==> config.mk <==
export PLATFORM = asap7
export DESIGN_NAME = register_file_mp
export DESIGN_NICKNAME = d
export VERILOG_FILES = /design/src/rtl/register_file_mp.sv
export SDC_FILE = /design/constraint.sdc
export NUM_CORES = 2
export LEC_CHECK = 0
export ABC_CLOCK_PERIOD_IN_PS = 400
export BUFFER_PORTS_ARGS = -buffer_cell BUFx4_ASAP7_75t_R
export CAP_MARGIN = 30
export CORE_ASPECT_RATIO = 2
export CORE_MARGIN = 2.5
export CORE_UTILIZATION = 30
export CORNER = TC
export CTS_CLUSTER_SIZE = 8
export DETAILED_ROUTE_END_ITERATION = 8
export PLACE_DENSITY = 0.49
export SYNTH_ARGS = -nofsm -noshare
export SYNTH_HDL_FRONTEND = slang
export SYNTH_SLANG_ARGS = --single-unit
==> constraint.sdc <==
# times in ps, capacitances in fF
create_clock -name clk -period 400 [get_ports clk]
set_clock_uncertainty 20 [all_clocks]
set_input_delay 80 -clock clk [delete_from_list [all_inputs] [get_ports clk]]
set_output_delay 80 -clock clk [all_outputs]
set_load 1 [all_outputs]
==> src/rtl/register_file_mp.sv <==
// register_file_mp: NR combinational read ports, one write port, per-register pending scoreboard.
// Optional REGFILE_BYPASS_EN forwards a same-cycle write to matching read ports.
module register_file_mp #(
  parameter int D = 5,
  parameter int W = 32,
  parameter int NR = 2,
  parameter int ZERO_REG = 1
) (
  input  logic            clk,
  input  logic            rst_n,
  input  logic            write_enable,
  input  logic [D-1:0]    address_w,
  input  logic [W-1:0]    write_data,
  input  logic            reserve_enable,
  input  logic [D-1:0]    address_rsv,
  input  logic [NR*D-1:0] address_r,
  output logic [NR*W-1:0] read_data,
  output logic [NR-1:0]   read_pending,
  output logic            err_unreserved
);
  localparam int N = 1 << D;
  logic [W-1:0] regs [N];
  logic [N-1:0] pend;
  logic err, we, rsv;
  assign we = write_enable && !(ZERO_REG != 0 && address_w == '0);
  assign rsv = reserve_enable && !(ZERO_REG != 0 && address_rsv == '0);
  assign err_unreserved = err;
  // reserve is assigned last so it wins over a same-address write clear
  always_ff @(posedge clk or negedge rst_n)
    if (!rst_n) begin
      for (int i = 0; i < N; i++) regs[i] <= '0;
      pend <= '0;
      err <= 1'b0;
    end else begin
      if (we) begin
        regs[address_w] <= write_data;
        pend[address_w] <= 1'b0;
        err <= err | ~pend[address_w];
      end
      if (rsv) pend[address_rsv] <= 1'b1;
    end
  for (genvar g = 0; g < NR; g++) begin : rd
    logic [D-1:0] a;
    logic z;
    assign a = address_r[g*D +: D];
    assign z = ZERO_REG != 0 && a == '0;
`ifdef REGFILE_BYPASS_EN
    logic byp;
    assign byp = we && address_w == a;
    assign read_data[g*W +: W] = z ? '0 : byp ? write_data : regs[a];
    assign read_pending[g] = !z && (byp ? rsv && address_rsv == a : pend[a]);
`else
    assign read_data[g*W +: W] = z ? '0 : regs[a];
    assign read_pending[g] = !z && pend[a];
`endif
  end
endmodule

==> summary.md <==
| Metric | Value |
|---|---|
| Run status | complete, but fails checks |
| Failing checks | setup timing |
| Relative slew slack | 0.1854 |
| Fmax | 1849 MHz |
| Peak supply drop | between 3 and 4 mV |
| Synth cell types | 28 |
| Kind of critical path | flop to output pin |
| Worst r2r dst | err_unreserved$_DFFE_PN0P_ |
| Global route overflow | 0 |
| Gpl congestion | 0.6226 |
| Ys flop type | DFFASRHQNx1 |
| Endpoints failing hold | 0 |
| Syn-to-layout area delta | 22.43% |
| CTS buffer count | roughly 150 |
| Endpoint of the worst hold path | regs[698]$_DFFE_PN0P_ |
| Flop and latch count out of synthesis | ~1k |
| Vias per cell | around 8.3 |
| Drt total wl | about 39 mm |
| Final core utilization | 0.3690 |
| DIE WIDTH | between 40 and 50 um |
| Critical path arrival | 441 ps |
| Finished Layout Cells | around 9.7k |
| Min cycle time layout | ~540 ps |
| CP Launch Type | flop |
| CP Max Fanout | 3 |
| Largest net degree at the start of global routing | 82 |
| Reg2Reg Setup Slack | between 90 and 100 ps |
| Slew @ Worst Pin | ~260 ps |
| CTS tree | done |
| RR Startpoint | pend[7]$_DFF_PN0_ |
| Final net count | between 9k and 10k |
| Detailed Place HPWL | around 28 mm |
| DRT antenna net count | 0 |
| Inst Count DP | between 9k and 10k |
| Root Driver | BUFx16f |
| GR Util All Layers | 0.1175 |
| DP Area | about 1100 sq um |
| Die area | ~3800 sq um |
| Fillers | about 15k |
| Leakage power | 866.4 nW |
| DR WL/cell | a little over 4 um |
| Max cap viols | 0 |
| Final WS setup | -140.9 ps |
| Max-slew violation count | 0 |
| Register area share after synthesis | 0.4108 |
| Final setup vio count | 66 |
| Worst Hold Class | primary input to flop |
| Final instance area | between 1000 and 1500 sq um |
| PD cells | 11480 nW/um^2 |
| Drt first-iter violations | around 2.2k |
| Yosys warnings | 1 |
| H-tree Lvls | 4 |
| First-pass GRT wire length | 51.64 mm |
| DRT Pass-1 Iters | 5 |
| FP Rows | 293 |
| Initial Utilization | 0.3014 |
| Avg Inst Size Synth | 0.1298 sq um |
| CTS Sinks | around 1k |
| Vias in the first global route | 68.43k |
| Post-synthesis cell area | around 950 sq um |
| Layout cell share with drive strength beyond 1 | 0.3120 |
| R2R depth | 8 |
| Core area | between 3000 and 4000 sq um |
| Die height | 84.37 um |
| Asr flop ratio synth | 1.000 |
| Io pins | between 100 and 150 |
| Hold path start | write_data[26] |
| Max clock buf depth | 4 |
| ANT cells | 0 |
| Dominant cell type by area after synthesis | DFFASRHQNx1 |
| RSZ-0062 raised after global routing | true |
| Synth top area share | 0.4108 |
| Req. time, crit path | 300 ps |
| Pre-CTS WS | -138.9 ps |
| IO Port Bufs | 122 |
| Pwr Total | ~13 mW |
| Largest cells by area after synthesis | DFFASRHQNx1 (41%), OA211x2 (12%), AO21x1 (11%), NOR2x1 (8.2%), NAND2x1 (7.2%) |
| Routed via count | roughly 80k |
| Most instantiated cells after synthesis | AO21x1 (1213), DFFASRHQNx1 (1024), OA211x2 (964) |
| Hold Path Stages | 5 |
| Worst Hold Margin | approximately 33 ps |
| DRC violations left | 0 |
| Worst setup EP type | output pin |
| Setup TNS | -7700 ps |
| Skew-Pair Late Insertion Delay | 124 ps |
| Worst-path clk slew | ~11 ps |
| Count leader, synth | AO21x1 |
| Period utilisation layout | 1.352 |
| Post-Synthesis Cells | around 7.3k |
-- cells in the final DEF (no fill, tap or decap), types with 8 or more instances in the layout --
cell type,instances
OR2x2,130
BUFx24,143
NAND2x1,781
BUFx4f,11
BUFx3,664
AOI211x1,67
TIEHIx1,1024
DFFASRHQNx1,1024
BUFx16f,22
AND3x4,11
OA21x2,29
AND2x2,219
INVx1,533
AND2x4,8
AOI21x1,11
BUFx6f,300
BUFx4,55
OR3x1,403
AO21x1,1211
BUFx12f,30
OR3x2,18
INVx2,11
OA211x2,964
BUFx2,137
NOR2x1,880
OAI22x1,41
AO221x1,49
AND3x1,98
AND4x1,13
AO32x1,12
BUFx10,12
-- registers in the layout (all words and copies together) (netlist names) --
signal / flops
err_unreserved: 1
pend: 31
regs: 992
-- logic make-up after synthesis --
logic type | count (synthesis) | share of synthesized area
AND/OR/NAND/NOR | 2579 | 0.2392
AO/OA/AOI/OAI | 2388 | 0.2638
buffers and inverters | 1289 | 0.08621
flip-flops | 1024 | 0.4108
other | 1 | 0.00004628
-- critical path, stage by stage (launching register included) --
cell	delay (ps)
DFFASRHQNx1	70
NAND2x1	12
OA211x2	36
OR3x1	38
OA211x2	44
OR3x1	42
OA211x2	54
BUFx6f	22
-- layer usage --
| metal | global-route usage | share of wire | vias to the layer above | routed length [um] |
|---|---|---|---|---|
| M1 | - | - | 27030 | - |
| M7 | 0.0008955 | 0.00062 | - | 24 |
| M5 | 0.04107 | 0.054 | 10 | 2092 |
| M6 | 0.0001787 | 0.00010 | 6 | 4 |
| M4 | 0.01941 | 0.081 | 738 | 3161 |
| M2 | 0.2151 | 0.30 | 47390 | 11560 |
| M3 | 0.2857 | 0.57 | 5569 | 22180 |
-- cell type report --
type	count	area [sq um]	share of cell area
flip-flops and latches	1024	388.2	0.3355
well taps	733	21.37	0.01847
tie cells	1024	44.79	0.03871
multi-input cells	4967	477.6	0.4128
repair buffers	1228	134.5	0.1163
inverters	550	24.60	0.02126
clock buffers	155	65.81	0.05688
clock inverters	1	0.1458	0.0001260
-- how the worst max path moves through the flow --
stage / start / to / slack, ps / cells past startpoint
final: regs[781]$_DFFE_PN0P_ / read_data[13] / -141 / 7
after CTS: regs[802]$_DFFE_PN0P_ / read_data[2] / -182 / 7
after floorplan: address_r[6] / read_data[58] / -2 / 8
after detailed placement: address_r[1] / read_data[31] / -139 / 10
after global placement: address_r[6] / read_data[32] / -140 / 11
after global routing: regs[770]$_DFFE_PN0P_ / read_data[2] / -155 / 7
-- timing repair --
action | in CTS | in global routing
setup buffers | 65 | 56
gates cloned | 0 | 15
endpoints found under the setup margin | 66 | 66
pin swaps | 328 | 123
hold endpoints to repair | 1205 | 0
hold buffers | 138 | 0
-- power by group --
part / switching [mW] / total, mW / leakage [nW] / internal, mW
Combinational: 1.67 / 3.74 / 573 / 2.06
Clock: 1.43 / 5.15 / 108 / 3.73
Sequential: 0.694 / 4.39 / 186 / 3.70
Total: 3.79 / 13.3 / 866 / 9.49
Note: power is estimated with default switching activity, not from simulation.
